This run uses the IHP SG13G2 PDK with a modified .lib file. The gates' delay, capacitance and power values were changed, so the results differ from those of the original IHP SG13G2. The other PDK files (.lef, .gds, wire RC) are unchanged.

===== src/rtl/mips_pkg.sv =====
// Purpose : shared constants and types for the instruction RAM writer and the RAM itself.
// Latency : n/a (package).
// Backpressure: n/a (package).
// Contents: loader state encodings, default HALT word, default instruction RAM depth.
package mips_pkg;

   // Word width of the instruction RAM port
   localparam int LEN = 32;

   // Default number of instruction words, shared with ram_instrucciones
   localparam int RAM_DEPTH_DEF = 2048;

   // Word that terminates a program; it is itself stored in the RAM
   localparam logic [31:0] HALT_WORD_DEF = 32'hFFFF_FFFF;

   // Loader state encodings
   localparam logic [1:0] IDLE  = 2'd0;
   localparam logic [1:0] LOAD  = 2'd1;
   localparam logic [1:0] DONE  = 2'd2;
   localparam logic [1:0] ERROR = 2'd3;

   typedef enum logic [1:0] {
      ST_IDLE  = IDLE,
      ST_LOAD  = LOAD,
      ST_DONE  = DONE,
      ST_ERROR = ERROR
   } loader_state_t;

endpackage


===== src/rtl/byte_assembler.sv =====
// Purpose : packs four received bytes into one big-endian 32-bit word (first byte -> bits 31:24).
// Latency : word_valid/word are combinational with the 4th byte strobe (same cycle).
// Backpressure: none; accepts one byte per cycle, every cycle.
// Ports   : clk, reset (async, active-low), clear (sync, drops any partial word),
//           rx_data/rx_done (byte + strobe), word_valid (1-cycle pulse), word (assembled value).
module byte_assembler (
   input  logic        clk,
   input  logic        reset,
   input  logic        clear,
   input  logic [7:0]  rx_data,
   input  logic        rx_done,
   output logic        word_valid,
   output logic [31:0] word
);

   logic [1:0]  byte_cnt;
   logic [23:0] shift_q;   // the three bytes received so far, oldest in the top byte

   always_ff @(posedge clk or negedge reset) begin
      if (!reset) begin
         byte_cnt <= 2'd0;
         shift_q  <= 24'd0;
      end else if (clear) begin
         byte_cnt <= 2'd0;
         shift_q  <= 24'd0;
      end else if (rx_done) begin
         // Counter wraps to 0 on the 4th byte, so the next strobe is byte 0 of a new word
         byte_cnt <= byte_cnt + 2'd1;
         shift_q  <= {shift_q[15:0], rx_data};
      end
   end

   // The 4th byte goes straight into the LSB so the word is ready in its strobe cycle
   assign word_valid = rx_done && !clear && (byte_cnt == 2'd3);
   assign word       = {shift_q, rx_data};

endmodule


===== src/rtl/instruction_loader.sv =====
// Purpose : writes a byte-streamed program into the instruction RAM at word addresses 0,1,2,...
// Latency : 4th byte strobe in cycle N -> wea in N+1; done/error visible in N+2.
// Backpressure: none; one byte per cycle sustained, bytes outside LOAD are dropped.
// Ports   : clk, reset (async, active-low), in_start/in_clear (control pulses),
//           in_rx_data/in_rx_done (UART byte stream), out_wea/out_addra/out_dina (RAM write port),
//           out_busy/out_done/out_error (state flags), out_word_count (words written since start).
module instruction_loader
   import mips_pkg::*;
#(
   parameter int              len       = 32,
   parameter int              RAM_DEPTH = RAM_DEPTH_DEF,
   parameter logic [len-1:0]  HALT_WORD = HALT_WORD_DEF
) (
   input  logic           clk,
   input  logic           reset,
   input  logic           in_start,
   input  logic           in_clear,
   input  logic [7:0]     in_rx_data,
   input  logic           in_rx_done,
   output logic           out_wea,
   output logic [len-1:0] out_addra,
   output logic [len-1:0] out_dina,
   output logic           out_busy,
   output logic           out_done,
   output logic           out_error,
   output logic [len-1:0] out_word_count
);

   // Full-width compare value, so the pointer never aliases and never wraps
   localparam logic [len-1:0] LAST_ADDR = len'(RAM_DEPTH - 1);

   loader_state_t  state;
   logic           start_acc;
   logic           clear_acc;
   logic           asm_rx;
   logic           asm_word_vld;
   logic [len-1:0] asm_word;

   // in_clear has priority over in_start; each is only honoured in its own states
   assign start_acc = (state == ST_IDLE) && in_start && !in_clear;
   assign clear_acc = ((state == ST_DONE) || (state == ST_ERROR)) && in_clear;

   // Bytes only reach the assembler while loading
   assign asm_rx = in_rx_done && (state == ST_LOAD);

   byte_assembler u_asm (
      .clk        (clk),
      .reset      (reset),
      .clear      (start_acc),
      .rx_data    (in_rx_data),
      .rx_done    (asm_rx),
      .word_valid (asm_word_vld),
      .word       (asm_word)
   );

   // out_word_count doubles as the write pointer: both start at 0 on start
   // and both advance at the end of every wea cycle.
   always_ff @(posedge clk or negedge reset) begin
      if (!reset) begin
         state          <= ST_IDLE;
         out_wea        <= 1'b0;
         out_addra      <= '0;
         out_dina       <= '0;
         out_busy       <= 1'b0;
         out_done       <= 1'b0;
         out_error      <= 1'b0;
         out_word_count <= '0;
      end else begin
         out_wea <= 1'b0;
         case (state)
            ST_IDLE: begin
               if (start_acc) begin
                  state          <= ST_LOAD;
                  out_busy       <= 1'b1;
                  out_addra      <= '0;
                  out_word_count <= '0;
               end
            end

            ST_LOAD: begin
               // Terminal decisions use the word currently on the RAM port (the wea cycle)
               if (out_wea) begin
                  out_word_count <= out_word_count + len'(1);
                  if (out_dina == HALT_WORD) begin
                     state    <= ST_DONE;
                     out_busy <= 1'b0;
                     out_done <= 1'b1;
                  end else if (out_addra == LAST_ADDR) begin
                     state     <= ST_ERROR;
                     out_busy  <= 1'b0;
                     out_error <= 1'b1;
                  end
               end
               // A new word needs four strobes, so it never coincides with a wea cycle
               if (asm_word_vld) begin
                  out_wea   <= 1'b1;
                  out_dina  <= asm_word;
                  out_addra <= out_word_count;
               end
            end

            ST_DONE, ST_ERROR: begin
               if (clear_acc) begin
                  state     <= ST_IDLE;
                  out_done  <= 1'b0;
                  out_error <= 1'b0;
               end
            end

            default: begin
               state <= ST_IDLE;
            end
         endcase
      end
   end

endmodule


===== config.mk =====
export PLATFORM = ihp-sg13g2
export DESIGN_NAME = instruction_loader
export DESIGN_NICKNAME = d
export VERILOG_FILES = /design/src/rtl/mips_pkg.sv /design/src/rtl/byte_assembler.sv /design/src/rtl/instruction_loader.sv
export SDC_FILE = /design/constraint.sdc
export NUM_CORES = 1
export LEC_CHECK = 0
export BUFFER_PORTS_ARGS = -buffer_cell sg13g2_buf_2
export CAP_MARGIN = 15
export CORE_MARGIN = 24
export CORE_UTILIZATION = 45
export CTS_CLUSTER_SIZE = 4
export DETAILED_ROUTE_END_ITERATION = 6
export LIB_FILES = /design/modified/sg13g2_stdcell_typ_1p20V_25C.lib
export MAX_ROUTING_LAYER = Metal4
export PLACE_DENSITY = 0.68
export SLEW_MARGIN = 20
export SYNTH_ARGS = -nofsm -noshare
export SYNTH_HDL_FRONTEND = slang
export SYNTH_SLANG_ARGS = --single-unit
export TNS_END_PERCENT = 20

===== constraint.sdc =====
create_clock -name clk -period 2.8 [get_ports clk]
set_input_delay 0.56 -clock clk [delete_from_list [all_inputs] [get_ports clk]]
set_output_delay 0.56 -clock clk [all_outputs]
set_load 0.02 [all_outputs]

===== ihp-sg13g2_excerpts/config.mk =====
# Excerpt of ihp-sg13g2/config.mk
# A value set with ?= is a default, which the design's own settings replace.
export DONT_USE_CELLS += \
sg13g2_lgcp_1 \
sg13g2_sighold \
sg13g2_slgcp_1 \
sg13g2_dfrbp_2
export IO_PLACER_V ?= Metal2
export IO_PLACER_H ?= Metal3
export CORE_MARGIN ?= 17.5
export PLACE_DENSITY ?= 0.65
export MIN_ROUTING_LAYER    ?= Metal2
export MAX_ROUTING_LAYER    ?= Metal5

===== ihp-sg13g2_excerpts/tech.lef =====
# Excerpt of ihp-sg13g2/lef/sg13g2_tech.lef
LAYER Metal1
  TYPE ROUTING ;
  DIRECTION HORIZONTAL ;
  PITCH 0.42 ;
  WIDTH 0.16 ;
END Metal1
LAYER Metal2
  TYPE ROUTING ;
  DIRECTION VERTICAL ;
  PITCH 0.48 ;
  WIDTH 0.20 ;
END Metal2
LAYER Metal3
  TYPE ROUTING ;
  DIRECTION HORIZONTAL ;
  PITCH 0.42 ;
  WIDTH 0.20 ;
END Metal3
LAYER Metal4
  TYPE ROUTING ;
  DIRECTION VERTICAL ;
  PITCH 0.48 ;
  WIDTH 0.20 ;
END Metal4
LAYER Metal5
  TYPE ROUTING ;
  DIRECTION HORIZONTAL ;
  PITCH 0.42 ;
  WIDTH 0.20 ;
END Metal5
# Excerpt of ihp-sg13g2/lef/sg13g2_stdcell.lef
SITE CoreSite
  CLASS CORE ;
  SIZE 0.48 BY 3.78 ;
END CoreSite

===== ihp-sg13g2_excerpts/setRC.tcl =====
# Excerpt of ihp-sg13g2/setRC.tcl
# Resistance in kohm and capacitance in pF, per um of wire. Final timing uses extracted values instead.
set_layer_rc -layer Metal2 -resistance 2.53519E-03 -capacitance 1.69121E-04
set_layer_rc -layer Metal3 -resistance 1.54329E-03 -capacitance 1.82832E-04
set_layer_rc -layer Metal4 -resistance 6.31424E-04 -capacitance 1.66454E-04
set_layer_rc -layer Metal5 -resistance 6.84051E-04 -capacitance 8.57431E-05
set_wire_rc -signal -resistance 2.07259E-03 -capacitance 1.73072E-04
set_wire_rc -clock -resistance 2.48603E-03 -capacitance 1.44812E-04

===== ihp-sg13g2_excerpts/modified/cells.lib =====
/* modified .lib (not the original values) */
/* Excerpt of the modified library that the flow read. Cells: for some kinds of gate, the type with
   the most instances after synthesis (run 1). It also covers part of the worst setup path after
   layout (run 1). Delay tables are given for some arcs of that path, cut to the rows and columns
   near its slews and loads. Where several tables fit an arc's edges, the slowest sets its delay;
   tables that set no delay on this path are left out. The other tables are samples, cut to their
   first index points. Other cells, attributes and tables are omitted. */
/* /design/modified/sg13g2_stdcell_typ_1p20V_25C.lib (modified) */
library (sg13g2_stdcell_typ_1p20V_25C) {
  delay_model : table_lookup;
  capacitive_load_unit (1,pf);
  leakage_power_unit : "1pW";
  time_unit : "1ns";
  voltage_unit : "1V";
  nom_voltage : 1.2;
  power_lut_template (POWER_7x7ds1) {
    variable_1 : input_transition_time;
    variable_2 : total_output_net_capacitance;
  }
  lu_table_template (TIMING_DELAY_7x7ds1) {
    variable_1 : input_net_transition;
    variable_2 : total_output_net_capacitance;
  }
  power_lut_template (passive_POWER_7x1ds1) {
    variable_1 : input_transition_time;
  }
  cell (sg13g2_a22oi_1) {
    area : 10.8486;
    cell_leakage_power : 76.3758;
    pin (Y) {
      direction : "output";
      function : "!((A1*A2)+(B1*B2))";
      timing () {
        related_pin : "A1";
        timing_sense : negative_unate;
        timing_type : combinational;
        cell_rise (TIMING_DELAY_7x7ds1) {
          index_1 ("0.0186, 0.0966, 0.174");
          index_2 ("0.001, 0.0234");
          values ( \
            "0.0383935, 0.13174", \
            "0.0582399, 0.155388", \
            "0.0700419, 0.175071" \
          );
        }
      }
    }
    pin (A1) {
      direction : "input";
      capacitance : 0.00325879;
    }
    pin (A2) {
      direction : "input";
      capacitance : 0.00325047;
    }
    pin (B1) {
      direction : "input";
      capacitance : 0.00318976;
    }
    pin (B2) {
      direction : "input";
      capacitance : 0.00316616;
    }
  }
  cell (sg13g2_and2_1) {
    area : 9.072;
    cell_leakage_power : 79.8138;
    pin (X) {
      direction : "output";
      function : "(A*B)";
      timing () {
        related_pin : "B";
        timing_sense : positive_unate;
        timing_type : combinational;
        cell_rise (TIMING_DELAY_7x7ds1) {
          index_1 ("0.174, 0.3294, 0.6408");
          index_2 ("0.001, 0.0234, 0.039");
          values ( \
            "0.132689, 0.209185, 0.256384", \
            "0.165525, 0.244747, 0.291862", \
            "0.210487, 0.298065, 0.344676" \
          );
        }
      }
    }
    pin (A) {
      direction : "input";
      capacitance : 0.00254256;
    }
    pin (B) {
      direction : "input";
      capacitance : 0.00253612;
    }
  }
  cell (sg13g2_buf_1) {
    area : 7.2576;
    cell_leakage_power : 77.2219;
    pin (X) {
      direction : "output";
      function : "A";
      timing () {
        related_pin : "A";
        timing_sense : positive_unate;
        timing_type : combinational;
        cell_fall (TIMING_DELAY_7x7ds1) {
          index_1 ("0.0186, 0.0966, 0.174, 0.3294");
          index_2 ("0.0234, 0.039, 0.0648");
          values ( \
            "0.0949441, 0.125641, 0.176148", \
            "0.12508, 0.155835, 0.206382", \
            "0.143848, 0.174699, 0.225381", \
            "0.171238, 0.202006, 0.252744" \
          );
        }
      }
    }
    pin (A) {
      direction : "input";
      capacitance : 0.0026029;
    }
  }
  cell (sg13g2_dfrbpq_1) {
    area : 48.9888;
    cell_leakage_power : 520.726;
    pin (Q) {
      direction : "output";
      function : "IQ";
      timing () {
        related_pin : "CLK";
        timing_sense : non_unate;
        timing_type : rising_edge;
        cell_rise (TIMING_DELAY_7x7ds1) {
          index_1 ("0.0186, 0.0966");
          index_2 ("0.0234, 0.039");
          values ( \
            "0.175029, 0.209249", \
            "0.205165, 0.239476" \
          );
        }
      }
    }
    pin (CLK) {
      direction : "input";
      capacitance : 0.00373907;
      internal_power () {
        rise_power (passive_POWER_7x1ds1) {
          index_1 ("0.0186, 0.0966, 0.174");
          values ( \
            "0.00695948, 0.00671611, 0.00673275" \
          );
        }
      }
    }
    pin (D) {
      direction : "input";
      capacitance : 0.00191649;
    }
    pin (RESET_B) {
      direction : "input";
      capacitance : 0.00686699;
    }
    ff (IQ,IQN) {
      clear : "RESET_B'";
      clocked_on : "CLK";
      next_state : "D";
    }
  }
  cell (sg13g2_inv_1) {
    area : 5.4432;
    cell_leakage_power : 74.9738;
    pin (Y) {
      direction : "output";
      function : "!(A)";
      timing () {
        related_pin : "A";
        timing_sense : negative_unate;
        timing_type : combinational;
        cell_rise (TIMING_DELAY_7x7ds1) {
          index_1 ("0.0186, 0.0966");
          index_2 ("0.001, 0.0234, 0.039");
          values ( \
            "0.0197421, 0.081501, 0.123012", \
            "0.0382401, 0.122284, 0.165448" \
          );
        }
      }
    }
    pin (A) {
      direction : "input";
      capacitance : 0.00387106;
    }
  }
  cell (sg13g2_mux2_1) {
    area : 18.144;
    cell_leakage_power : 221.705;
    pin (X) {
      direction : "output";
      function : "(!S*A0)+(S*A1)";
      timing () {
        related_pin : "A0";
        timing_sense : positive_unate;
        timing_type : combinational;
        cell_rise (TIMING_DELAY_7x7ds1) {
          index_1 ("0.0186, 0.0966");
          index_2 ("0.001, 0.0234");
          values ( \
            "0.0723191, 0.136964", \
            "0.104828, 0.169777" \
          );
        }
      }
      internal_power () {
        related_pin : "S";
        rise_power (POWER_7x7ds1) {
          index_1 ("0.0186, 0.0966");
          index_2 ("0.001, 0.0234, 0.039");
          values ( \
            "0.00771525, 0.00803876, 0.00806214", \
            "0.00763762, 0.00794472, 0.00799436" \
          );
        }
      }
    }
    pin (A0) {
      direction : "input";
      capacitance : 0.00275274;
    }
    pin (A1) {
      direction : "input";
      capacitance : 0.00285576;
    }
    pin (S) {
      direction : "input";
      capacitance : 0.00499981;
    }
  }
  cell (sg13g2_nand3_1) {
    area : 9.072;
    cell_leakage_power : 64.5168;
    pin (Y) {
      direction : "output";
      function : "!(A*B*C)";
      timing () {
        related_pin : "B";
        timing_sense : negative_unate;
        timing_type : combinational;
        cell_rise (TIMING_DELAY_7x7ds1) {
          index_1 ("0.0186, 0.0966, 0.174");
          index_2 ("0.001, 0.0234");
          values ( \
            "0.0251066, 0.079131", \
            "0.0484899, 0.11596", \
            "0.0613108, 0.145694" \
          );
        }
      }
      internal_power () {
        related_pin : "C";
        rise_power (POWER_7x7ds1) {
          index_1 ("0.0186, 0.0966");
          index_2 ("0.001, 0.0234, 0.039");
          values ( \
            "0.00221195, 0.00222316, 0.0021859", \
            "0.00201227, 0.00212281, 0.00211736" \
          );
        }
      }
    }
    pin (A) {
      direction : "input";
      capacitance : 0.00270698;
    }
    pin (B) {
      direction : "input";
      capacitance : 0.00282892;
    }
    pin (C) {
      direction : "input";
      capacitance : 0.00280042;
    }
  }
  cell (sg13g2_nor2_1) {
    area : 7.2576;
    cell_leakage_power : 56.388;
    pin (Y) {
      direction : "output";
      function : "!(A+B)";
    }
    pin (A) {
      direction : "input";
      capacitance : 0.00370963;
    }
    pin (B) {
      direction : "input";
      capacitance : 0.00356125;
    }
  }
  cell (sg13g2_nor2b_1) {
    area : 9.072;
    pin (Y) {
      direction : "output";
      function : "!(A+!B_N)";
      timing () {
        related_pin : "B_N";
        timing_sense : positive_unate;
        timing_type : combinational;
        cell_rise (TIMING_DELAY_7x7ds1) {
          index_1 ("0.0186, 0.0966");
          index_2 ("0.0234, 0.039");
          values ( \
            "0.176783, 0.254905", \
            "0.206177, 0.284539" \
          );
        }
      }
    }
    pin (A) {
      direction : "input";
      capacitance : 0.00356665;
    }
    pin (B_N) {
      direction : "input";
      capacitance : 0.00276443;
    }
  }
  cell (sg13g2_o21ai_1) {
    area : 9.072;
    cell_leakage_power : 153.234;
    pin (Y) {
      direction : "output";
      function : "!((A1+A2)*B1)";
      timing () {
        related_pin : "B1";
        timing_sense : negative_unate;
        timing_type : combinational;
        when : "(!A1 * A2)";
        cell_fall (TIMING_DELAY_7x7ds1) {
          index_1 ("0.0186, 0.0966");
          index_2 ("0.001, 0.0234");
          values ( \
            "0.0222887, 0.0915573", \
            "0.0374627, 0.120381" \
          );
        }
      }
    }
    pin (A1) {
      direction : "input";
      capacitance : 0.00333783;
    }
    pin (A2) {
      direction : "input";
      capacitance : 0.00330719;
    }
    pin (B1) {
      direction : "input";
      capacitance : 0.00317753;
    }
  }
  cell (sg13g2_or3_1) {
    area : 12.7008;
    cell_leakage_power : 124.361;
    pin (X) {
      direction : "output";
      function : "(A+B+C)";
      timing () {
        related_pin : "A";
        timing_sense : positive_unate;
        timing_type : combinational;
        cell_rise (TIMING_DELAY_7x7ds1) {
          index_1 ("0.0186, 0.0966, 0.174");
          index_2 ("0.001, 0.0234, 0.039");
          values ( \
            "0.0509996, 0.104436, 0.138967", \
            "0.0832992, 0.137047, 0.171546", \
            "0.105259, 0.159869, 0.194338" \
          );
        }
      }
    }
    pin (A) {
      direction : "input";
      capacitance : 0.00326873;
    }
    pin (B) {
      direction : "input";
      capacitance : 0.00318481;
    }
    pin (C) {
      direction : "input";
      capacitance : 0.00302788;
    }
  }
  cell (sg13g2_xnor2_1) {
    area : 14.5152;
    cell_leakage_power : 111.017;
    pin (Y) {
      direction : "output";
      function : "!(A^B)";
      timing () {
        related_pin : "A";
        timing_sense : non_unate;
        timing_type : combinational;
        cell_rise (TIMING_DELAY_7x7ds1) {
          index_1 ("0.0186, 0.0966");
          index_2 ("0.001, 0.0234, 0.039");
          values ( \
            "0.0369893, 0.126762, 0.187916", \
            "0.0557177, 0.148636, 0.210038" \
          );
        }
      }
    }
    pin (A) {
      direction : "input";
      capacitance : 0.00539692;
    }
    pin (B) {
      direction : "input";
      capacitance : 0.00488478;
    }
  }
}

The following results are with the modified .lib, not the original.
# Yosys cells after proc, flatten, opt, wreduce, memory -nomap -nowiden
# Index checks and enable logic that the tools add are counted.
# Widths: inputs -> output; s select.
# word_totals
reg_bits,128
latch_bits,0
ramBits,0
romBits,0
inputBits,13
output_inout_bits,100
mem_count,0
# classes
n_addsub,2
n_mul,0
div,0
n_lt_le_gt_ge,0
eq_ne,14
shifts,0
n_mux,30
n_bitwise,0
reduce_logical,21
# op_table
operator,n
$pmux 32 s2,2
$mux 32,3
$mux 24,2
$add 32x1->32 const B,1
$eq 32x11->1 const B,1
$eq 32x32->1 const B,1
$mux 2,7
$mux 1,12
$reduce_and 4->1,3
$ne 2x2->1 const B,4
$eq 2x2->1 const B,3
$logic_and 1x1->1,6
$ne 2x1->1 const B,3
$pmux 1 s2,3
$pmux 2 s3,1
$reduce_and 3->1,2
$reduce_bool 2->1,3
$reduce_and 5->1,1
$ne 3x1->1 const B,1
$add 2x1->2 const B,1
$eq 2x1->1 const B,1
$logic_not 1->1,2
$logic_not 2->1,1
$reduce_and 2->1,1
other kinds (2),2

# Depth between registers and ports, before layout
# Gate-level depths: netlist (run 1).
# logic_depth
word_depth,8
ltp_mapped,9
depth_no_buf,5

# Modules after synthesis
# Synthesis (run 1) repeated with hierarchy kept, for this count alone.
# hier_totals
hier_cells,586
hier_area_um2,10666.7
# modules_own_cells
module,n_inst,cells_per_inst,area_per_inst_um2,seq_area_each_um2
instruction_loader,1,465,8556.6,4996.9
byte_assembler,1,121,2110.1,1273.7

# Least setup slack after synthesis (run 1)
# OpenSTA, ideal clock, no wires.
# synth_timing
path_type,input port to flip-flop
startpoint,input in_start
endpoint,register u_asm.shift_q[10]
arrival_ns,1.164
required_ns,2.707
slack_ns,1.543
cell_stages,7
path_buffers,2
cell_sequence,nor2b_1 -> and2_1 -> buf_1 -> nor2_1 -> buf_1 -> a22oi_1 -> inv_1
# synth_between
elab_chain_len,3
elab_cells_between_ends,4
cone_classes,1 x mux; 3 x reduce/logical
# synth_rtl
item,line,rtl
start: declaration,instruction_loader.sv:16,"input logic in_start,"
$logic_and 1x1->1 (*) (2 in series),instruction_loader.sv:40,assign start_acc = (state == ST_IDLE) && in_start && !in_clear;
$mux 24 / $reduce_bool 2->1 (equally long branches),--,
end signal: assignment,byte_assembler.sv:29,"shift_q <= {shift_q[15:0], rx_data};"
end: declaration,byte_assembler.sv:17,logic [23:0] shift_q;
# Every way passes the cells marked *; elsewhere a longest branch is shown, timed or not.
# A chain may end at the register's enable or synchronous reset.

# Final worst setup path (run 1)
# layout_timing
startpoint,register state[0]
endpoint,register out_addra[12]
# layout_between
elab_chain_len,8
elab_cells_between_ends,13
cone_classes,3 x eq/ne; 1 x mux; 9 x reduce/logical
# layout_rtl
item,line,rtl
start: declaration,instruction_loader.sv:32,loader_state_t state;
start signal: assignment,instruction_loader.sv:60,state <= ST_IDLE;
start signal: assignment,instruction_loader.sv:73,state <= ST_LOAD;
start signal: assignment,instruction_loader.sv:85,state <= ST_DONE;
$logic_not 2->1,"instruction_loader.sv:40, instruction_loader.sv:70",
$logic_and 1x1->1 (2 in series),instruction_loader.sv:40,
$logic_not 1->1,byte_assembler.sv:34,assign word_valid = rx_done && !clear && (byte_cnt == 2'd3);
$logic_and 1x1->1 (2 in series),byte_assembler.sv:34,
$ne 2x2->1 (no source line),--,
$reduce_and 3->1 (no source line),--,
end signal: assignment,instruction_loader.sv:98,out_addra <= out_word_count;
end: declaration,instruction_loader.sv:21,"output logic [len-1:0] out_addra,"
# Several ways; a longest one is shown, not always the timed one.

# Cells and area after synthesis (run 1), for the excerpt's cell types
# synth_cell_usage
lib_cell,n,area_um2
dfrbpq_1,128,6270.6
nand3_1,59,535.2
inv_1,59,321.1
o21ai_1,54,489.9
mux2_1,35,635.0
nor2_1,31,225.0
a22oi_1,24,260.4
buf_1,21,152.4
xnor2_1,13,188.7
and2_1,7,63.5
nor2b_1,6,54.4
or3_1,3,38.1
types not in the excerpt (15),96,1005.2
all cells,536,10239.6

# Worst setup path after layout (run 1), arc by arc
# Loads are pin plus wire capacitance. Wire resistance can move a delay away from a plain table lookup.
# layout_launch
path_type,flip-flop to flip-flop
launch_clock_arrival_ns,0.3326
# layout_arcs
lib_cell,arc,edges,input_wire_delay_ns,in_slew_ns,fanout,load_cap_pF,arc_delay_ns,t_out_ns
dfrbpq_1,CLK -> Q,rise -> rise,0.0000,0.0213,6,0.0254,0.1802,0.5128
nor2b_1,B_N -> Y,rise -> rise,0.0004,0.0861,3,0.0250,0.2101,0.7233
and2_1,B -> X,rise -> rise,0.0004,0.1901,2,0.0080,0.1601,0.8838
nand3_1,C -> Y,rise -> fall,0.0000,0.0514,8,0.0431,0.2745,1.1584
buf_1,A -> X,fall -> fall,0.0003,0.3111,8,0.0543,0.2284,1.3871
buf_1,A -> X,fall -> fall,0.0006,0.1529,8,0.0386,0.1682,1.5559
buf_1,A -> X,fall -> fall,0.0010,0.1103,8,0.0304,0.1420,1.6989
nand3_1,B -> Y,fall -> rise,0.0004,0.0882,1,0.0064,0.0620,1.7613
o21ai_1,B1 -> Y,rise -> fall,0.0001,0.0512,1,0.0026,0.0341,1.7955
# layout_capture
arrival_ns,1.7955
required_ns,3.0359
slack_ns,1.2404

The following results are with the modified .lib, not the original.
==> results of run 1 <==
-- registers in the layout, indices dropped and copies added (netlist names) --
signal and count:
out_dina 32, out_error 1, out_wea 1, u_asm.shift_q 24, out_done 1, state 2
out_busy 1, out_addra 32, out_word_count 32, u_asm.byte_cnt 2
-- placed cells by master (no fill, tap or decap) --
master,instances
or2_1,2
buf_2,115
buf_1,55
mux2_1,35
buf_16,16
nand2_1,15
o21ai_1,54
nor2_1,31
xor2_1,1
nor4_2,2
nand3_1,59
nor2b_1,6
and2_1,7
nor4_1,8
a21oi_1,15
nand2b_1,2
buf_8,33
xnor2_1,13
and4_1,1
or3_1,3
nand4_1,22
nand3b_1,2
dfrbpq_1,128
and3_1,1
nor3_1,7
inv_1,59
a22oi_1,24
a21o_1,3
-- where the power goes --
group          switching, mW  total, mW  internal (mW)
Sequential             0.324       2.36           2.03
Clock                  0.780       2.02           1.24
Combinational          0.781       1.22          0.439
-- routing by layer --
layer	share of wire, %	track usage [%]	vias to the layer above
Metal5	0	-	-
Metal2	55	19.5	2090
Metal3	43	11.6	97
Metal1	-	-	2341
Metal4	2.1	0	0
-- cell type report --
type,count,area [µm²]
Clock buffer,49,1500
Fill cell,1137,9370
Inverter,59,321
Multi-Input combinational cell,313,3310
Sequential cell,128,6270
Timing Repair Buffer,170,1440
-- stage by stage --
stage          instances  util (%)  hold slack (ns)  power (mW)  setup WS, ns
2_1_floorplan        536         -            0.218        3.01          1.54
3_3_place_gp         670      51.1            0.210        3.57          1.13
3_5_place_dp         670      51.1            0.210        3.62          1.08
4_1_cts              719      57.8            0.217        5.64          1.22
5_1_grt              719      57.8            0.227        5.88          1.11
6_report             719      57.8            0.215        5.59          1.24
-- cells in the mapped netlist --
library cell	number	area, µm²
and2_1	7	63.5
a22oi_1	24	260
or3_1	3	38.1
or2_1	2	18.1
nand4_1	22	240
a21oi_1	15	136
a21o_1	3	38.1
buf_4	9	131
xor2_1	1	14.5
xnor2_1	13	189
buf_1	21	152
dfrbpq_1	128	6270
nor4_1	8	87.1
nand2b_1	2	18.1
nor2b_1	6	54.4
buf_2	6	54.4
inv_1	59	321
nor4_2	2	43.5
nor3_1	7	63.5
and3_1	1	12.7
mux2_1	35	635
nand2_1	15	109
and4_1	1	14.5
o21ai_1	54	490
nor2_1	31	225
nand3b_1	2	25.4
nand3_1	59	535
-- cell families after synthesis --
logic type,Yosys count
AOI/OAI and AO/OA,96
xor gates and xnor gates,14
buffers and inverters,95
DFF,128
muxes,35
and+or+nand+nor,168
-- critical path: stages, from the launching register on --
cell and delay (ns):
dfrbpq_1 0.18, nor2b_1 0.21, and2_1 0.16, nand3_1 0.27, buf_1 0.23, buf_1 0.17, buf_1 0.14, nand3_1 0.06
o21ai_1 0.03
-- worst paths after layout --
path	cells after the start	to	slack, ns	from
max	8	out_addra[12]	1.24	state[0]
min	2	out_done	0.22	out_done
max reg2reg	8	out_addra[12]	1.24	state[0]
min reg2reg	2	out_done	0.22	out_done
max in group asynchronous	4	out_word_count[8]	1.59	reset
min in group asynchronous	1	out_word_count[26]	0.45	reset
==> qor.yml, run 1 <==
status:
  status: "finished with violations"
  violations: "fanout limit"
critical_path:
  setup.worst_path.end_class: "flop"
  critPathMaxFanout: 8
  start_kind: "flop"
  crit_type: "flop to flop"
  crit_required_ns: 3.04
  arrival_ns: 1.80
routing:
  drt_iter0_markers: 237
  post_drt_wl_per_cell_um: 30.9
  drcViolationCount: 0
  dr_wl_metal4_um: 468
  firstDrtPassIters: 4
  wl_metal3_mm: 9.60
  ant_nets: 0
  vias: 4528
  routed_wl_mm: 22.2
  vias_per_cell: 6.30
  wl_metal2_mm: 12.2
finish:
  layout-drive-gt1-share_pct: 23.1
  stdcell_area_um2: 12800
  area_delta_synth_final_pct: 25.5
  final_nets: 734
  diodes: 0
sta:
  tns_ns: 0
  drv_slew: 0
  slew-limit-headroom_pct: 82.9
  drv_fanout: 1
  period_needed_ns: 1.56
  grt_setup_unrepaired: "no"
  worst_pin_slew_ns: 0.428
  final_hold_viol_count: 0
  finClkSkew_ns: 0.00718
  max_freq_mhz: 641
  timing.final.crit_share_pct: 55.7
  setup_viol: 0
clocking:
  clk_pin_slew_ns: 0.02
  clock_latency_ns: 0.33
  cts_resized: 0
  postCtsSetupRepairBufs: 0
  clock-sinks: 128
  ctsHoldBuffers: 0
  cts_tree: "done"
  clock_path_buffers: 3
  cts-buffers-inserted: 49
  h-tree-depth: 5
  root_buffer: "buf_8"
yosys:
  yosys-mux-area-fraction_pct: 6.20
  syn_inst: 536
  synth_nets: 549
  synth_xor_area_share_pct: 1.98
  syn_area_um2: 10200
  synth_simple_gate_area_share_pct: 15.1
  avgSynthCellArea_um2: 19.1
  synth-compound-area-share_pct: 9.03
  ys_seq_area_share_pct: 61.2
  synth_comb_area_leader: "simple AND/OR/NAND/NOR gates"
  ys_ff_latch: 128
  ys_warn_count: 1
  ys_types: 27
die:
  die_width_um: 199
  die-area_um2: 39500
  num_tap_cells: 0
  core-area_um2: 22200
  rows: 39
  io_pins: 113
  die_h_um: 199
  initial_core_util_pct: 46.1
grt:
  antenna_found_initial: 0
  grt_pass1_wl_mm: 33.9
  gr-total-overflow: 0
  grt_usage_pct: 10.5
  grt_pass1_vias: 4729
  grt_max_degree: 17
placement:
  dpl_cell_area_um2: 11300
  dp_hpwl_mm: 17.3
  port_buffers: 112
  gp_congestion: 0.668
pwr:
  p_leak_nw: 682
  pwr_density_cell_nw_per_um2: 435
  ir_drop_mv: 6.89
hold_path:
  hp-class: "flop to flop"
run:
  drv_cap: 0
Note: power is estimated with default switching activity, not from simulation.
==> inputs of run 2 (changes only) <==
Settings changed: PLACE_DENSITY 0.68 to 0.71.
Clock period 2.8 ns to 1.4 ns, I/O delays scaled along.
The following results are with the modified .lib, not the original.
==> run 2 against run 1 <==
Effect of this change:
- die area stayed put
- worst hold slack worse by 0.13 ns
- global-route usage is 0.17 points higher
- the flow still finishes with violations (fanout limit)
- critical endpoint is now out_addra[5]
- critical path depth stayed put
==> qor.yml, run 2 (same netlist as run 1, synthesis figures left out) <==
clocking:
  clock_path_buffers: 3
  clock_latency_ns: 0.33
  clk_pin_slew_ns: 0.02
  cts_tree: "done"
  cts-buffers-inserted: 49
  root_buffer: "buf_8"
  cts_resized: 0
  ctsHoldBuffers: 0
  postCtsSetupRepairBufs: 0
  clock-sinks: 128
  h-tree-depth: 5
routing:
  vias: 4649
  firstDrtPassIters: 4
  drt_iter0_markers: 318
  wl_metal2_mm: 12.7
  vias_per_cell: 6.32
  routed_wl_mm: 22.8
  post_drt_wl_per_cell_um: 30.9
  ant_nets: 0
  dr_wl_metal4_um: 658
  wl_metal3_mm: 9.40
  drcViolationCount: 0
pwr:
  swShare_pct: 33.7
  p_leak_nw: 669
  ir_drop_mv: 15.8
  p_switching_mw: 3.77
  pwr_density_cell_nw_per_um2: 863
  p_int_mw: 7.44
  clockPowerShare_pct: 35.7
  combPwrFrac_pct: 22.4
  seqPwrFrac_pct: 41.9
critical_path:
  critPathMaxFanout: 8
  start_kind: "flop"
  critical_path.startpoint: "state[0]"
  r2r_end: "out_addra[5]"
  reg2regPathDepth: 8
  reg2reg_from: "state[0]"
  crit_type: "flop to flop"
  setup.worst_path.end_class: "flop"
  arrival_ns: 1.48
  crit_end: "out_addra[5]"
  reg2reg_slack_ns: 0.16
  crit_required_ns: 1.64
grt:
  busiest_layer: "Metal2"
  globalRoutemetal3Util_pct: 11.4
  grt_max_degree: 17
  grt_util_metal2_pct: 20.2
  antenna_found_initial: 0
  grt_usage_pct: 10.6
  grt_pass1_vias: 4798
  gr-total-overflow: 0
  grtUsagemetal4_pct: 0.146
  grt_pass1_wl_mm: 34.5
run:
  drv_cap: 0
placement:
  dp_cells: 687
  dp_hpwl_mm: 17.5
  dp_slack_ns: 0.199
  gp_congestion: 0.667
  port_buffers: 112
die:
  io_pins: 113
  core-area_um2: 22200
  die-area_um2: 39500
  die_width_um: 199
  initial_core_util_pct: 46.1
  rows: 39
  num_tap_cells: 0
  die_h_um: 199
status:
  violations: "fanout limit"
  status: "finished with violations"
sta:
  period_needed_ns: 1.24
  max_freq_mhz: 805
  setup_slack_ns: 0.158
  tns_ns: 0
  slew-limit-headroom_pct: 88.8
  grt_setup_unrepaired: "no"
  setup_viol: 0
  timing.final.crit_share_pct: 88.7
  worst_pin_slew_ns: 0.282
  final_hold_viol_count: 0
  drv_fanout: 1
  drv_slew: 0
  finClkSkew_ns: 0.00611
finish:
  register_area_um2: 6270
  final_nets: 751
  final_common_cell: "dfrbpq_1"
  final_util_pct: 58.5
  diodes: 0
  top_regs: "out_addra x32, out_dina x32, out_word_count x32"
  multiInputGateArea_um2: 3310
  area_delta_synth_final_pct: 26.8
  final_cell_mix: "dfrbpq_1 (128), buf_2 (123), buf_1 (64), nand3_1 (59), inv_1 (59)"
  stdcell_count: 736
  layout-drive-gt1-share_pct: 23.6
  fillers: 1163
hold_path:
  hp-class: "input port to flop"
run 2: area by class of cell:
cell class              count  area share, %
flip-flops and latches    128           48.3
multi-input cells         313           25.5
repair buffers            187           12.2
clock buffers              49           11.6
inverters                  59           2.47
run 2: per-stage QoR:
stage	instance area (µm²)	hold slack, ns	power (mW)
final	13000	0.0835	11.2
after detailed placement	11500	0.215	7.25
after global placement	11500	0.217	7.15
after CTS	13000	0.0437	11.3
after floorplan	10200	0.218	6.02
after global routing	13000	0.0506	11.8
run 2: routing by layer:
layer / part of all wire (%) / vias to the layer above
Metal3: 41 / 132
Metal5: 0 / -
Metal4: 2.9 / 0
Metal1: - / 2380
Metal2: 56 / 2137
run 2: power by group through the flow:
stage | sequential (mW) | clock (mW) | combinational (mW)
final | 4.70 | 4.01 | 2.51
after global routing | 4.80 | 4.21 | 2.74
after CTS | 4.70 | 4.04 | 2.56
after detailed placement | 4.70 | 0 | 2.54
after global placement | 4.66 | 0 | 2.49
after floorplan | 5.07 | 0 | 0.946
run 2: worst min path at each step:
stage | from | to | slack (ns) | cells after the start
floorplan | u_asm.shift_q[7] | u_asm.shift_q[15] | 0.22 | 2
global placement | out_done | out_done | 0.22 | 2
detailed placement | out_done | out_done | 0.21 | 2
CTS | in_clear | state[1] | 0.04 | 2
global route | in_clear | out_done | 0.05 | 2
finish | in_clear | out_done | 0.08 | 2
run 2: worst max-delay path, cell delays in order (launching register included):
cell and delay [ns]:
dfrbpq_1 0.19, nor2b_1 0.16, and2_1 0.15, nand3_1 0.12, buf_2 0.14, buf_2 0.14, buf_1 0.14, nand3_1 0.06
o21ai_1 0.04
